$ cat config.mk
export PLATFORM = asap7
export DESIGN_NAME = sap1_controlador
export DESIGN_NICKNAME = d
export VERILOG_FILES = /design/src/rtl/sap1_controlador_pkg.sv /design/src/rtl/sap1_controlador_anel_t.sv /design/src/rtl/sap1_controlador.sv
export SDC_FILE = /design/constraint.sdc
export NUM_CORES = 1
export LEC_CHECK = 0
export ABC_AREA = 0
export BUFFER_PORTS_ARGS = -buffer_cell BUFx2_ASAP7_75t_R
export CORE_MARGIN = 1
export CORE_UTILIZATION = 30
export CORNER = TC
export CTS_BUF_LIST = BUFx8_ASAP7_75t_R BUFx16f_ASAP7_75t_R
export DETAILED_ROUTE_END_ITERATION = 12
export GPL_ROUTABILITY_DRIVEN = 0
export MAX_ROUTING_LAYER = M5
export PLACE_DENSITY = 0.59
export REMOVE_ABC_BUFFERS = 1
export SKIP_CTS_REPAIR_TIMING = 1
export SLEW_MARGIN = 20
export SYNTH_ARGS = -nofsm -noshare
export SYNTH_HDL_FRONTEND = slang
export SYNTH_HIERARCHICAL = 1
export SYNTH_MINIMUM_KEEP_SIZE = 0
export SYNTH_SLANG_ARGS = --single-unit
$ cat constraint.sdc
# times in ps, capacitances in fF
create_clock -name clk -period 350 [get_ports clk]
set_clock_uncertainty 20 [all_clocks]
set_input_delay 17.5 -clock clk [delete_from_list [all_inputs] [get_ports clk]]
set_output_delay 17.5 -clock clk [all_outputs]
set_load 5 [all_outputs]
$ cat src/rtl/sap1_controlador_pkg.sv
// -----------------------------------------------------------------------------
// sap1_controlador_pkg
// Shared definitions for the SAP-1 controller-sequencer: opcode constants,
// one-hot T-state constants, the control-word struct and an opcode helper.
// No ports (package).
// -----------------------------------------------------------------------------
package sap1_controlador_pkg;

    localparam int unsigned T_W = 6;

    localparam logic [3:0] OP_LDA = 4'h0;
    localparam logic [3:0] OP_ADD = 4'h1;
    localparam logic [3:0] OP_SUB = 4'h2;
    localparam logic [3:0] OP_OUT = 4'hE;
    localparam logic [3:0] OP_HLT = 4'hF;

    localparam logic [T_W-1:0] T1 = 6'b000001;
    localparam logic [T_W-1:0] T2 = 6'b000010;
    localparam logic [T_W-1:0] T3 = 6'b000100;
    localparam logic [T_W-1:0] T4 = 6'b001000;
    localparam logic [T_W-1:0] T5 = 6'b010000;
    localparam logic [T_W-1:0] T6 = 6'b100000;

    typedef struct packed {
        logic cp;
        logic ep;
        logic lm;
        logic ce;
        logic li;
        logic ei;
        logic la;
        logic ea;
        logic su;
        logic eu;
        logic lb;
        logic lo;
    } ctrl_t;

    function automatic logic op_is_defined(input logic [3:0] op);
        return (op == OP_LDA) || (op == OP_ADD) || (op == OP_SUB) ||
               (op == OP_OUT) || (op == OP_HLT);
    endfunction

endpackage

$ cat src/rtl/sap1_controlador_anel_t.sv
// -----------------------------------------------------------------------------
// sap1_anel_t
// Six-bit one-hot ring counter (T1..T6) with an advance enable.
// Ports:
//   clk     - clock, ring moves on rising edge when adv_i = 1
//   rst_n   - asynchronous active-low reset, ring returns to T1
//   adv_i   - advance enable (gated by halt / single-step in the parent)
//   ring_o  - one-hot state, bit0 = T1
// -----------------------------------------------------------------------------
module sap1_anel_t
    import sap1_controlador_pkg::*;
(
    input  logic           clk,
    input  logic           rst_n,
    input  logic           adv_i,
    output logic [T_W-1:0] ring_o
);

    logic [T_W-1:0] ring_q;
    logic [T_W-1:0] ring_d;

    always_comb begin
        ring_d = ring_q;
        if (adv_i) begin
            ring_d = {ring_q[T_W-2:0], ring_q[T_W-1]};
        end
    end

    always_ff @(posedge clk or negedge rst_n) begin
        if (!rst_n) begin
            ring_q <= T1;
        end else begin
            ring_q <= ring_d;
        end
    end

    assign ring_o = ring_q;

endmodule

$ cat src/rtl/sap1_controlador.sv
// -----------------------------------------------------------------------------
// sap1_controlador
// Controller-sequencer for the SAP-1 datapath. Runs the T1..T6 ring, decodes
// the IR opcode and drives all datapath control lines combinationally from
// (t_state, opcode, halted). HLT freezes the ring at T4 until reset.
// Parameter:
//   HALT_ON_UNDEF - 1: undefined opcodes halt at T4; 0: they are NOPs.
// Optional build macro:
//   SAP1_SINGLE_STEP_EN - adds step_mode/step inputs; in step mode the ring
//                         advances once per synchronised rising edge of step.
// Ports:
//   clk, rst_n           - clock, asynchronous active-low reset
//   opcode               - IR[7:4], valid from T4
//   step_mode, step      - (SAP1_SINGLE_STEP_EN only) single-step control
//   cp ep lm ce li ei    - PC inc, PC->bus, MAR load, RAM->bus, IR load,
//                          IR low nibble->bus
//   la ea su eu lb lo    - A load, A->bus, subtract, ALU->bus, B load,
//                          output register load
//   t_state              - one-hot ring, bit0 = T1
//   halted               - high while stopped by HLT
// -----------------------------------------------------------------------------
module sap1_controlador
    import sap1_controlador_pkg::*;
#(
    parameter bit HALT_ON_UNDEF = 1'b0
) (
    input  logic           clk,
    input  logic           rst_n,
    input  logic [3:0]     opcode,
`ifdef SAP1_SINGLE_STEP_EN
    input  logic           step_mode,
    input  logic           step,
`endif
    output logic           cp,
    output logic           ep,
    output logic           lm,
    output logic           ce,
    output logic           li,
    output logic           ei,
    output logic           la,
    output logic           ea,
    output logic           su,
    output logic           eu,
    output logic           lb,
    output logic           lo,
    output logic [T_W-1:0] t_state,
    output logic           halted
);

    logic  halted_q;
    logic  halted_d;
    logic  run_en;     // this cycle executes the current T-state
    logic  halt_op;
    logic  at_halt;    // sitting in T4 of a halting instruction
    logic  adv;
    ctrl_t ctrl;

`ifdef SAP1_SINGLE_STEP_EN
    logic step_s1_q;
    logic step_s2_q;
    logic step_s3_q;

    // Two flops for synchronisation, a third to detect the rising edge.
    always_ff @(posedge clk or negedge rst_n) begin
        if (!rst_n) begin
            step_s1_q <= 1'b0;
            step_s2_q <= 1'b0;
            step_s3_q <= 1'b0;
        end else begin
            step_s1_q <= step;
            step_s2_q <= step_s1_q;
            step_s3_q <= step_s2_q;
        end
    end

    assign run_en = !step_mode || (step_s2_q && !step_s3_q);
`else
    assign run_en = 1'b1;
`endif

    assign halt_op  = (opcode == OP_HLT) || (HALT_ON_UNDEF && !op_is_defined(opcode));
    assign at_halt  = (t_state == T4) && halt_op;
    // The ring never leaves T4 of a halting instruction.
    assign adv      = run_en && !halted_q && !at_halt;
    assign halted_d = halted_q || (run_en && at_halt);

    always_ff @(posedge clk or negedge rst_n) begin
        if (!rst_n) begin
            halted_q <= 1'b0;
        end else begin
            halted_q <= halted_d;
        end
    end

    sap1_anel_t u_anel (
        .clk    (clk),
        .rst_n  (rst_n),
        .adv_i  (adv),
        .ring_o (t_state)
    );

    // su is only ever raised together with eu (SUB T6).
    always_comb begin
        ctrl = '0;
        if (run_en && !halted_q) begin
            case (t_state)
                T1: begin ctrl.ep = 1'b1; ctrl.lm = 1'b1; end
                T2: begin ctrl.cp = 1'b1; end
                T3: begin ctrl.ce = 1'b1; ctrl.li = 1'b1; end
                T4: begin
                    case (opcode)
                        OP_LDA, OP_ADD, OP_SUB: begin ctrl.ei = 1'b1; ctrl.lm = 1'b1; end
                        OP_OUT:                 begin ctrl.ea = 1'b1; ctrl.lo = 1'b1; end
                        default:                ;
                    endcase
                end
                T5: begin
                    case (opcode)
                        OP_LDA:         begin ctrl.ce = 1'b1; ctrl.la = 1'b1; end
                        OP_ADD, OP_SUB: begin ctrl.ce = 1'b1; ctrl.lb = 1'b1; end
                        default:        ;
                    endcase
                end
                T6: begin
                    case (opcode)
                        OP_ADD:  begin ctrl.eu = 1'b1; ctrl.la = 1'b1; end
                        OP_SUB:  begin ctrl.eu = 1'b1; ctrl.la = 1'b1; ctrl.su = 1'b1; end
                        default: ;
                    endcase
                end
                default: ;
            endcase
        end
    end

    assign cp     = ctrl.cp;
    assign ep     = ctrl.ep;
    assign lm     = ctrl.lm;
    assign ce     = ctrl.ce;
    assign li     = ctrl.li;
    assign ei     = ctrl.ei;
    assign la     = ctrl.la;
    assign ea     = ctrl.ea;
    assign su     = ctrl.su;
    assign eu     = ctrl.eu;
    assign lb     = ctrl.lb;
    assign lo     = ctrl.lo;
    assign halted = halted_q;

endmodule

; After elaboration in Yosys (flattened, before gate mapping)
; Index checks and enable logic that the tools add are counted.
[word_totals]
ff_bits = 7
latchBits = 0
mem_bits_rw = 0
mem_bits_ro = 0
word_cells = 36
mem_count = 0
[op_classes]
addsub = 0
multipliers = 0
div = 0
magnitude_cmp = 0
eq_ne = 10
shifts = 0
n_mux = 16
n_bitwise = 0
reduce_logical = 8
[op_table]
columns = op, n
row1 = two-way mux 12 bit, 1
row2 = two-way mux 1 bit, 11
row3 = "equality test 4 bit, second input constant", 2
row4 = "equality test 6 x 1 -> 1 bit, second input constant", 1
row5 = "equality test 6 x 2 -> 1 bit, second input constant", 1
row6 = "equality test 6 x 3 -> 1 bit, second input constant", 1
row7 = "equality test 6 x 4 -> 1 bit, second input constant", 1
row8 = "equality test 6 x 5 -> 1 bit, second input constant", 1
row9 = "equality test 6 bit, second input constant", 1
row10 = case mux 1 bit (2 select lines), 3
row11 = "equality test 4 x 1 -> 1 bit, second input constant", 1
row12 = "equality test 4 x 2 -> 1 bit, second input constant", 1
row13 = zero test 4 bit, 1
row14 = OR reduction 3 bit, 1
row15 = logical AND 1 bit, 2
row16 = zero test 1 bit, 2
row17 = two-way mux 2 bit, 1
row18 = OR reduction 2 bit, 1
row19 = logical OR 1 bit, 1

; Longest topological paths before layout
; Gate-level depths: netlist (run 1).
[logic_depth]
depth_word = 5
depth_mapped = 7
ltp_nobuf = 6

; Cells and area by module
; Netlist (run 1), hierarchy kept.
[by_module_without_submodules]
columns = module, instances, cells_each, area_per_inst_um2, seq_area_each_um2
row1 = sap1_controlador, 1, 43, 4.505, 0.379
row2 = sap1_anel_t, 1, 26, 3.864, 2.274

; Least setup slack after synthesis (run 1)
; OpenSTA, ideal clock, no wires.
[synth_timing]
path_type = reg-to-reg
startpoint = register u_anel.ring_q[5], in the netlist u_anel/ring_o[5]
endpoint = register u_anel.ring_q[4], in the netlist u_anel/ring_o[4]
arrival_time_ps = 283.1
setup_slack_ps = 27.3
stages_incl_launch_ff = 8
path_buffers = 1
period_less_slack_ps = 322.7
cell_sequence = DFFASRHQNx1 > INVx1 > OR4x1 > OR4x1 > OA21x2 > BUFx6f > NAND2x1 > OA21x2
[synth_via]
elab_chain_cells = 4
[synth_rtl]
columns = element, line
row1 = from (decl), sap1_controlador_anel_t.sv:19  ; logic [T_W-1:0] ring_q;
row2 = from (signal assigned), sap1_controlador_anel_t.sv:33  ; ring_q <= ring_d;
row3 = equality test 6 x 4 -> 1 bit, sap1_controlador.sv:82  ; assign at_halt = (t_state == T4) && halt_op;
row4 = logical AND 1 bit, sap1_controlador.sv:82
row5 = zero test 1 bit, sap1_controlador.sv:84  ; assign adv = run_en && !halted_q && !at_halt;
row6 = logical AND 1 bit, sap1_controlador.sv:84
row7 = net adv, sap1_controlador.sv:55  ; logic adv;
; The timed path passes the listed nets, and every way through them passes these cells.
; A chain may end at the register's enable or synchronous reset.

; Worst setup path after layout (run 1)
[layout_timing]
startpoint = register u_anel.ring_q[0], in the netlist u_anel/ring_o[0]
endpoint = output port su
[layout_via]
elab_chain_cells = 3
[layout_rtl]
columns = element, line
row1 = equality test 6 bit, sap1_controlador.sv:106  ; case (t_state)
row2 = two-way mux 2 bit, sap1_controlador.sv:106
row3 = two-way mux 12 bit, sap1_controlador.sv:105  ; if (run_en && !halted_q) begin
row4 = to (decl), sap1_controlador.sv:42  ; output logic su,
; No other way between the ends.

==> metrics.txt, run 1 <==
Crit Path Class=flip-flop to output port; Core ar.=26.87 um^2; DIE HEIGHT=7.281 um; final hold slack=-0.1807 ps; CTS H-tree depth=1; Row Count=19; RR Startpoint=u_anel/ring_o[4]; WP data arrival=274 ps; DR WL/cell=1.269 um; top post-synthesis cells by area=DFFASRHQNx1 (32%), AND4x1 (8.5%), OA21x2 (8.5%), NAND2x1 (8.4%), INVx1 (7.3%); maximum buffer depth of the clock tree=2; worst vdd ir=between 2 and 2.5 mV; antenna cells=0; Synth area leader=DFFASRHQNx1; CTS tree=built; Global Route Usage Sum=0.05753; CP startpoint kind=flip-flop; CTS root buf=BUFx8; CTS Buf Count=3; WL final=184 um; drc violations=0; RSZ-0062 raised after global routing=false; largest net degree at the start of global routing=13; DP Worst Slack=~44 ps; Sum Neg Setup Slack=0 ps; flop-to-flop setup slack=approximately 44 ps; Nets=114; io pins=25; pwr dens=4681 nW/um^2; status=finished with violations; Max Cap Violations=0; CP Capture Type=output port; drt first pass iters=2; register area share after synthesis=0.3171; syn avg cell area=0.1213 um^2; simple-gate share of the synthesized area=0.3850; Slew @ Worst Pin=80.53 ps; chip width=approximately 7.3 um; Final Setup Violations=0; Final WS setup=just under 40 ps; Synth Register Bits=7; Initial Util=0.3115; largest family of logic cells by synthesized area=simple AND/OR/NAND/NOR gates; final worst path period share=0.8886; final core occ=0.4596; Area Growth Syn to Fin=47.56%; Die ar.=53.01 um^2; share of the synthesized area in the top cell type=0.3171; failing checks=negative hold slack; vias per cell=5.021; Port Buffer Count=24; Cells after DPL=~140; final non-filler cell total=145; Ys Warns=33; first-pass GRT wire length=296 um; placed cell areas=11.42 um^2; R2R depth=6; crit path time final=311.0 ps; reg2reg end=u_anel/ring_o[3]; Clock Pin Slew Worst Setup and Hold Paths=10 ps; critical-path maximum fanout=5; share of cells above drive strength 1=0.4486; compound-cell area share of the yosys netlist=0.1603; Non-Filler Cell Area, Final=12.35 um^2; leakage=around 11 nW; adder-cell area share of the yosys netlist=0; Initial DRC Count=15; GRT overflow=0; CTS sink cnt=7; worst hold-check path type=input port to asynchronous set/reset pin; Final Hold Violating Endpoints=2; mapped cell area=8.369 um^2; CP required=313 ps; Final ANT Viol Nets=0; Mapped Cells=69; post-detail-place hpwl=155.8 um; Clock Latency Late Sink=41 ps; vias in the first global route=716; Fmax=3215 MHz; Slew headroom=0.7484; vias=728; XOR/XNOR share of the synthesized area=0.01916; Distinct cells, synth=20; max-slew violations=0
==> critical path, cell delays in order (launching register included) <==
cell         delay, ps
DFFASRHQNx1         62
INVx1               16
BUFx3               25
NOR2x1              17
AND4x1              39
AND5x1              43
BUFx2               29
==> where the power goes <==
part	leakage (nW)	total (mW)	internal, mW	switching (mW)
sequential	1.05	0.0139	0.0139	0
combinational	9.69	0.00497	0.00211	0.00284
clock	0.742	0.0390	0.0294	0.00961
==> Yosys cell counts <==
| master | number |
|---|---|
| OAI21x1 | 1 |
| OA31x2 | 1 |
| INVx1 | 14 |
| BUFx6f | 1 |
| OA21x2 | 7 |
| AND4x1 | 7 |
| DFFASRHQNx1 | 7 |
| BUFx2 | 2 |
| AND2x2 | 1 |
| OR3x1 | 1 |
| OA211x2 | 1 |
| NOR2x1 | 6 |
| AND3x1 | 1 |
| XOR2x2 | 1 |
| NAND2x1 | 8 |
| TIEHIx1 | 2 |
| AO21x1 | 2 |
| OR4x1 | 2 |
| AND5x2 | 2 |
| AND5x1 | 2 |
==> worst max-delay path by stage <==
stage                                 from          endpoint  slack [ps]  depth (start not counted)
after floorplan           u_anel/ring_o[5]  u_anel/ring_o[5]          33                          6
after global placement    u_anel/ring_o[4]  u_anel/ring_o[4]          48                          6
final                     u_anel/ring_o[0]                su          39                          6
after detailed placement  u_anel/ring_o[4]  u_anel/ring_o[3]          44                          6
after global routing      u_anel/ring_o[0]                su          33                          6
after CTS                 u_anel/ring_o[0]                su          38                          6
==> per-layer routing <==
layer / wire (um) / vias up / share of wire / GRT usage
M7: 0 / - / 0 / -
M6: 0 / 0 / 0 / -
M5: 7 / 0 / 0.038 / 0.01495
M4: 12 / 13 / 0.065 / 0.02112
M3: 83 / 34 / 0.45 / 0.08076
M2: 80 / 379 / 0.43 / 0.1003
M1: - / 302 / - / -
==> area by class of cell <==
cell class                      instances  area (um^2)
Clock buffer                            3       0.5249
Clock inverter                          1      0.04374
Fill cell                             155        14.52
Inverter                               14       0.6124
Multi-Input combinational cell         43        4.724
Sequential cell                         7        2.654
Tap cell                               38        1.108
Tie cell                                7       0.3062
Timing Repair Buffer                   32        2.377
==> placed cells by master (no fill, tap or decap), types with 2 or more instances in the layout <==
master and n:
DFFASRHQNx1 7, BUFx3 3, AND5x2 2, NAND2x1 8, INVx1 15, OA21x2 7, AND4x1 7, AO21x1 2
AND5x1 2, BUFx2 29, NOR2x1 6, TIEHIx1 7, OR4x1 2, BUFx8 3
==> metrics by stage <==
step / power [mW] / hold slack, ps
detailed placement: 0.01817 / -2.971
floorplan: 0.01591 / -29.17
global placement: 0.01815 / -3.168
finish: 0.05781 / -0.1807
global route: 0.05945 / 3.344
CTS: 0.05715 / -46.11
==> registers in the layout, summed over array words and instances, names as in the netlist <==
register       cells
halted             1
u_anel/ring_o      6
==> cell families (layout without fill, tap and decap cells) <==
kind of cell / after synthesis / in the layout
xor+xnor: 1 / 1
simple gates: 30 / 30
flops: 7 / 7
compound gates: 12 / 12
buf+inv: 17 / 50
other cells: 2 / 7
(Power assumes the default switching activity.)
==> inputs of run 2 (changes only) <==
==> constraint.sdc (replaced) <==
# times in ps, capacitances in fF
create_clock -name clk -period 350 [get_ports clk]
set_clock_uncertainty 20 [all_clocks]
set_input_delay 35 -clock clk [delete_from_list [all_inputs] [get_ports clk]]
set_output_delay 35 -clock clk [all_outputs]
set_load 5 [all_outputs]
==> run 2 against run 1 <==
Against the previous run:
- the flow now finishes without violations
- critical path depth unchanged
- total power decreased by 0.98%
- hold slack improved by 1.9 ps
- die area unchanged
- worst setup slack got worse by 18 ps
- maximum frequency decreased by 5.4%
- clock-buffer cell count unchanged
- cell area decreased by 1.8%
- non-clock buffer count decreased by 3
- cell count decreased by 2.1%
- sequential share of layout area increased by 0.39 points
- combinational power decreased by 11%
- critical endpoint unchanged
==> metrics.txt, run 2 (same netlist as run 1, synthesis figures left out) <==
Core ar.=26.87 um^2; commonest non-fill, non-tap cell in the layout=BUFx2; M4 WL=12 um; reg2reg end=u_anel/ring_o[3]; CP startpoint kind=flip-flop; CTS H-tree depth=1; Slew headroom=0.7489; DR WL/cell=1.275 um; RSZ-0062 raised after global routing=false; worst vdd ir=2.321 mV; vias=718; CTS sink cnt=7; Final Setup Violations=0; Nets=111; Initial DRC Count=15; Global Route Usage Sum=0.05753; Clock Pin Slew Worst Setup and Hold Paths=approximately 10 ps; CTS tree=built; Fmax=between 3000 and 4000 MHz; largest net degree at the start of global routing=13; CTS Buf Count=3; pwr dens=4719 nW/um^2; placed cell areas=roughly 11 um^2; commonest non-fill, non-tap cells in the layout=BUFx2 (26), INVx1 (15), NAND2x1 (8); Cells after DPL=136; max-slew violations=0; DIE HEIGHT=7.281 um; DR WL M3=83 um; RR Startpoint=u_anel/ring_o[4]; Final Hold Violating Endpoints=0; critical-path maximum fanout=5; Crit Path Class=flip-flop to output port; DP Worst Slack=around 44 ps; worst hold-check path type=input port to asynchronous set/reset pin; leakage=11.25 nW; Row Count=19; CP required=295 ps; vias per cell=about 5.1; post-detail-place hpwl=about 160 um; Port Buffer Count=24; antenna cells=0; final core occ=0.4514; area of the multi-input gates=~4.7 um^2; M2 wire length=a little under 80 um; vias in the first global route=716; WL final=~180 um; first-pass GRT wire length=296 um; drc violations=0; io pins=25; Area Growth Syn to Fin=44.95%; drt first pass iters=2; Sequential Area=2.654 um^2; flop-to-flop setup slack=43 ps; CTS root buf=BUFx8; Clock Latency Late Sink=41 ps; Final ANT Viol Nets=0; max FFs per register=6; Slew @ Worst Pin=80.36 ps; R2R depth=6; filler instances=153; CP Capture Type=output port; Die ar.=between 50 and 60 um^2; WP data arrival=about 270 ps; total power=0.05724 mW; GRT overflow=0; maximum buffer depth of the clock tree=2; final worst path period share=0.9396; Max Cap Violations=0; final non-filler cell total=142; Initial Util=0.3115; chip width=7.281 um; crit path time final=between 300 and 400 ps; Non-Filler Cell Area, Final=12.13 um^2; Final WS setup=between 20 and 25 ps; Sum Neg Setup Slack=0 ps; status=finished clean; share of cells above drive strength 1=0.4327; final hold slack=1.726 ps
==> run 2: cell types whose count changed in the layout (fill, tap and decap cells not counted), sizes merged <==
cell / change
BUF: -3
==> run 2: layout make-up <==
cell class / instances / area share
clock inverter: 1 / 0.003606
sequential: 7 / 0.2187
inverter: 14 / 0.05048
clock buffer: 3 / 0.04327
multi-input combinational: 43 / 0.3894
timing repair buffer: 29 / 0.1779
tie: 7 / 0.02524
tap: 38 / 0.09135
==> run 2: worst max-delay path by stage <==
stage                                   to  slack, ps        startpoint
after floorplan           u_anel/ring_o[5]         33  u_anel/ring_o[5]
after global placement    u_anel/ring_o[4]         48  u_anel/ring_o[4]
after detailed placement  u_anel/ring_o[3]         44  u_anel/ring_o[4]
after CTS                               su         21  u_anel/ring_o[0]
after global routing                    su         15  u_anel/ring_o[0]
final                                   su         21  u_anel/ring_o[0]
==> run 2: layer usage <==
| layer | vias up | share of wire | global-route usage |
|---|---|---|---|
| M1 | 296 | - | - |
| M2 | 372 | 0.43 | 0.1003 |
| M3 | 37 | 0.46 | 0.08076 |
| M4 | 13 | 0.066 | 0.02112 |
| M5 | 0 | 0.039 | 0.01495 |
| M6 | 0 | 0 | - |
| M7 | - | 0 | - |
==> run 2: worst max-delay path, cell delays in order, from the launching register on <==
cell and delay, ps:
DFFASRHQNx1 62, INVx1 16, BUFx3 25, NOR2x1 17, AND4x1 39, AND5x1 43, BUFx2 29
==> run 2: where the power goes <==
| group | total, mW | internal [mW] | switching (mW) | leakage [nW] |
|---|---|---|---|---|
| sequential | 0.0139 | 0.0139 | 0 | 1.05 |
| clock | 0.0390 | 0.0294 | 0.00960 | 0.742 |
| combinational | 0.00441 | 0.00170 | 0.00270 | 9.46 |
==> inputs of run 3 (changes only) <==
--- a/config.mk
+++ b/config.mk
@@ -6,15 +6,15 @@
 export NUM_CORES = 1
 export LEC_CHECK = 0
 export ABC_AREA = 0
-export BUFFER_PORTS_ARGS = -buffer_cell BUFx2_ASAP7_75t_R
 export CORE_MARGIN = 1
 export CORE_UTILIZATION = 30
 export CORNER = TC
 export CTS_BUF_LIST = BUFx8_ASAP7_75t_R BUFx16f_ASAP7_75t_R
 export DETAILED_ROUTE_END_ITERATION = 12
+export DONT_BUFFER_PORTS = 1
 export GPL_ROUTABILITY_DRIVEN = 0
 export MAX_ROUTING_LAYER = M5
-export PLACE_DENSITY = 0.59
+export PLACE_DENSITY = 0.51
 export REMOVE_ABC_BUFFERS = 1
 export SKIP_CTS_REPAIR_TIMING = 1
 export SLEW_MARGIN = 20
==> run 3 against run 2 <==
Against the previous run:
- clock power increased by 1%
- critical path type unchanged
- maximum frequency decreased by 0.90%
- largest power group unchanged
- non-clock buffer count decreased by 19
- highest routed layer unchanged
- sequential share of layout area increased by 2.8 points
- cell area decreased by 11%
- cell count decreased by 13%
==> metrics.txt, run 3 (same netlist as run 1, synthesis figures left out) <==
status=finished clean; Initial Util=0.3115; DIE HEIGHT=7.281 um; worst vdd ir=2.113 mV; Nets=92; final worst path period share=0.9481; final hold slack=0.8994 ps; io pins=25; DR WL/cell=1.423 um; filler instances=147; Fmax=3013 MHz; Slew @ Worst Pin=90.09 ps; chip width=7.281 um; Crit Path Class=flip-flop to output port; commonest non-fill, non-tap cell in the layout=INVx1; CTS H-tree depth=1; Core ar.=26.87 um^2; leakage=8.991 nW; CP required=295 ps; CP Capture Type=output port; largest net degree at the start of global routing=13; CP startpoint kind=flip-flop; Sequential Area=2.654 um^2; vias per cell=5.325; area of the multi-input gates=4.724 um^2; Clock Latency Late Sink=41 ps; CTS tree=built; CTS sink cnt=7; pwr dens=5262 nW/um^2; maximum buffer depth of the clock tree=2; share of cells above drive strength 1=0.3059; CTS Buf Count=3; crit path time final=331.8 ps; Port Buffer Count=0; DP Worst Slack=58.44 ps; antenna cells=0; worst hold-check path type=input port to flip-flop; Final WS setup=18.15 ps; critical-path maximum fanout=6; Max Cap Violations=0; vias=655; Final Setup Violations=0; Row Count=19; Die ar.=53.01 um^2; Final Hold Violating Endpoints=0; post-detail-place hpwl=148.7 um; placed cell areas=9.842 um^2; max FFs per register=6; Sum Neg Setup Slack=0 ps; commonest non-fill, non-tap cells in the layout=INVx1 (15), NAND2x1 (8); final non-filler cell total=123; drc violations=0; hold depth=3; CTS root buf=BUFx8; Area Growth Syn to Fin=28.74%; GRT overflow=0; RSZ-0062 raised after global routing=false; Final ANT Viol Nets=0; drt first pass iters=2; WP data arrival=277 ps; Clock Pin Slew Worst Setup and Hold Paths=10 ps; R2R depth=6; max-slew violations=0; vias in the first global route=603; Slew headroom=0.7185; first-pass GRT wire length=273 um; Non-Filler Cell Area, Final=10.77 um^2; WL final=175 um; Cells after DPL=114; Global Route Usage Sum=0.05545; Initial DRC Count=5
-- run 3: cell types whose count changed in the layout (fill, tap and decap cells not counted), sizes merged --
cell / previous run / this run
BUF: 32 / 13
-- run 3: layer usage --
metal | GRT usage | vias to the layer above | wire length [um]
M7 | - | - | 0
M6 | - | 0 | 0
M5 | 0.02076 | 0 | 16
M4 | 0.02600 | 20 | 18
M3 | 0.08446 | 42 | 78
M2 | 0.07805 | 335 | 62
M1 | - | 258 | -
-- run 3: area by class of cell --
type                       count  area share
timing repair buffer          10     0.07443
clock buffer                   3     0.04871
clock inverter                 1    0.004060
multi-input combinational     43      0.4384
inverter                      14     0.05683
tap                           38      0.1028
sequential                     7      0.2463
tie                            7     0.02842
-- run 3: path summary, 6_finish.rpt --
| path | from | endpoint | slack [ps] |
|---|---|---|---|
| setup / recovery | u_anel/ring_o[2] | su | 18 |
| hold / removal | opcode[2] | halted | 0.9 |
| setup reg to reg | u_anel/ring_o[5] | u_anel/ring_o[4] | 60 |
| hold reg to reg | u_anel/ring_o[0] | u_anel/ring_o[1] | 50 |
| max in group asynchronous | rst_n | u_anel/ring_o[0] | 282 |
| min in group asynchronous | rst_n | u_anel/ring_o[4] | 2 |
-- run 3: per-stage QoR --
stage	utilization	total power, mW
floorplan	-	0.01591
global placement	0.3663	0.01603
detailed placement	0.3663	0.01603
CTS	0.3874	0.05549
global route	0.4010	0.05836
finish	0.4010	0.05670
-- run 3: critical path: stages, from the launching register on --
cell and delay (ps):
DFFASRHQNx1 60, INVx1 43, NOR2x1 29, AND4x1 41
AND5x1 61
-- run 3: where the power goes --
| group | leakage, nW | internal [mW] | switching (mW) | total (mW) |
|---|---|---|---|---|
| clock network | 0.742 | 0.0294 | 0.0101 | 0.0395 |
| registers | 1.05 | 0.0139 | 0 | 0.0139 |
| logic | 7.20 | 0.00142 | 0.00191 | 0.00333 |
| total | 8.99 | 0.0447 | 0.0120 | 0.0567 |
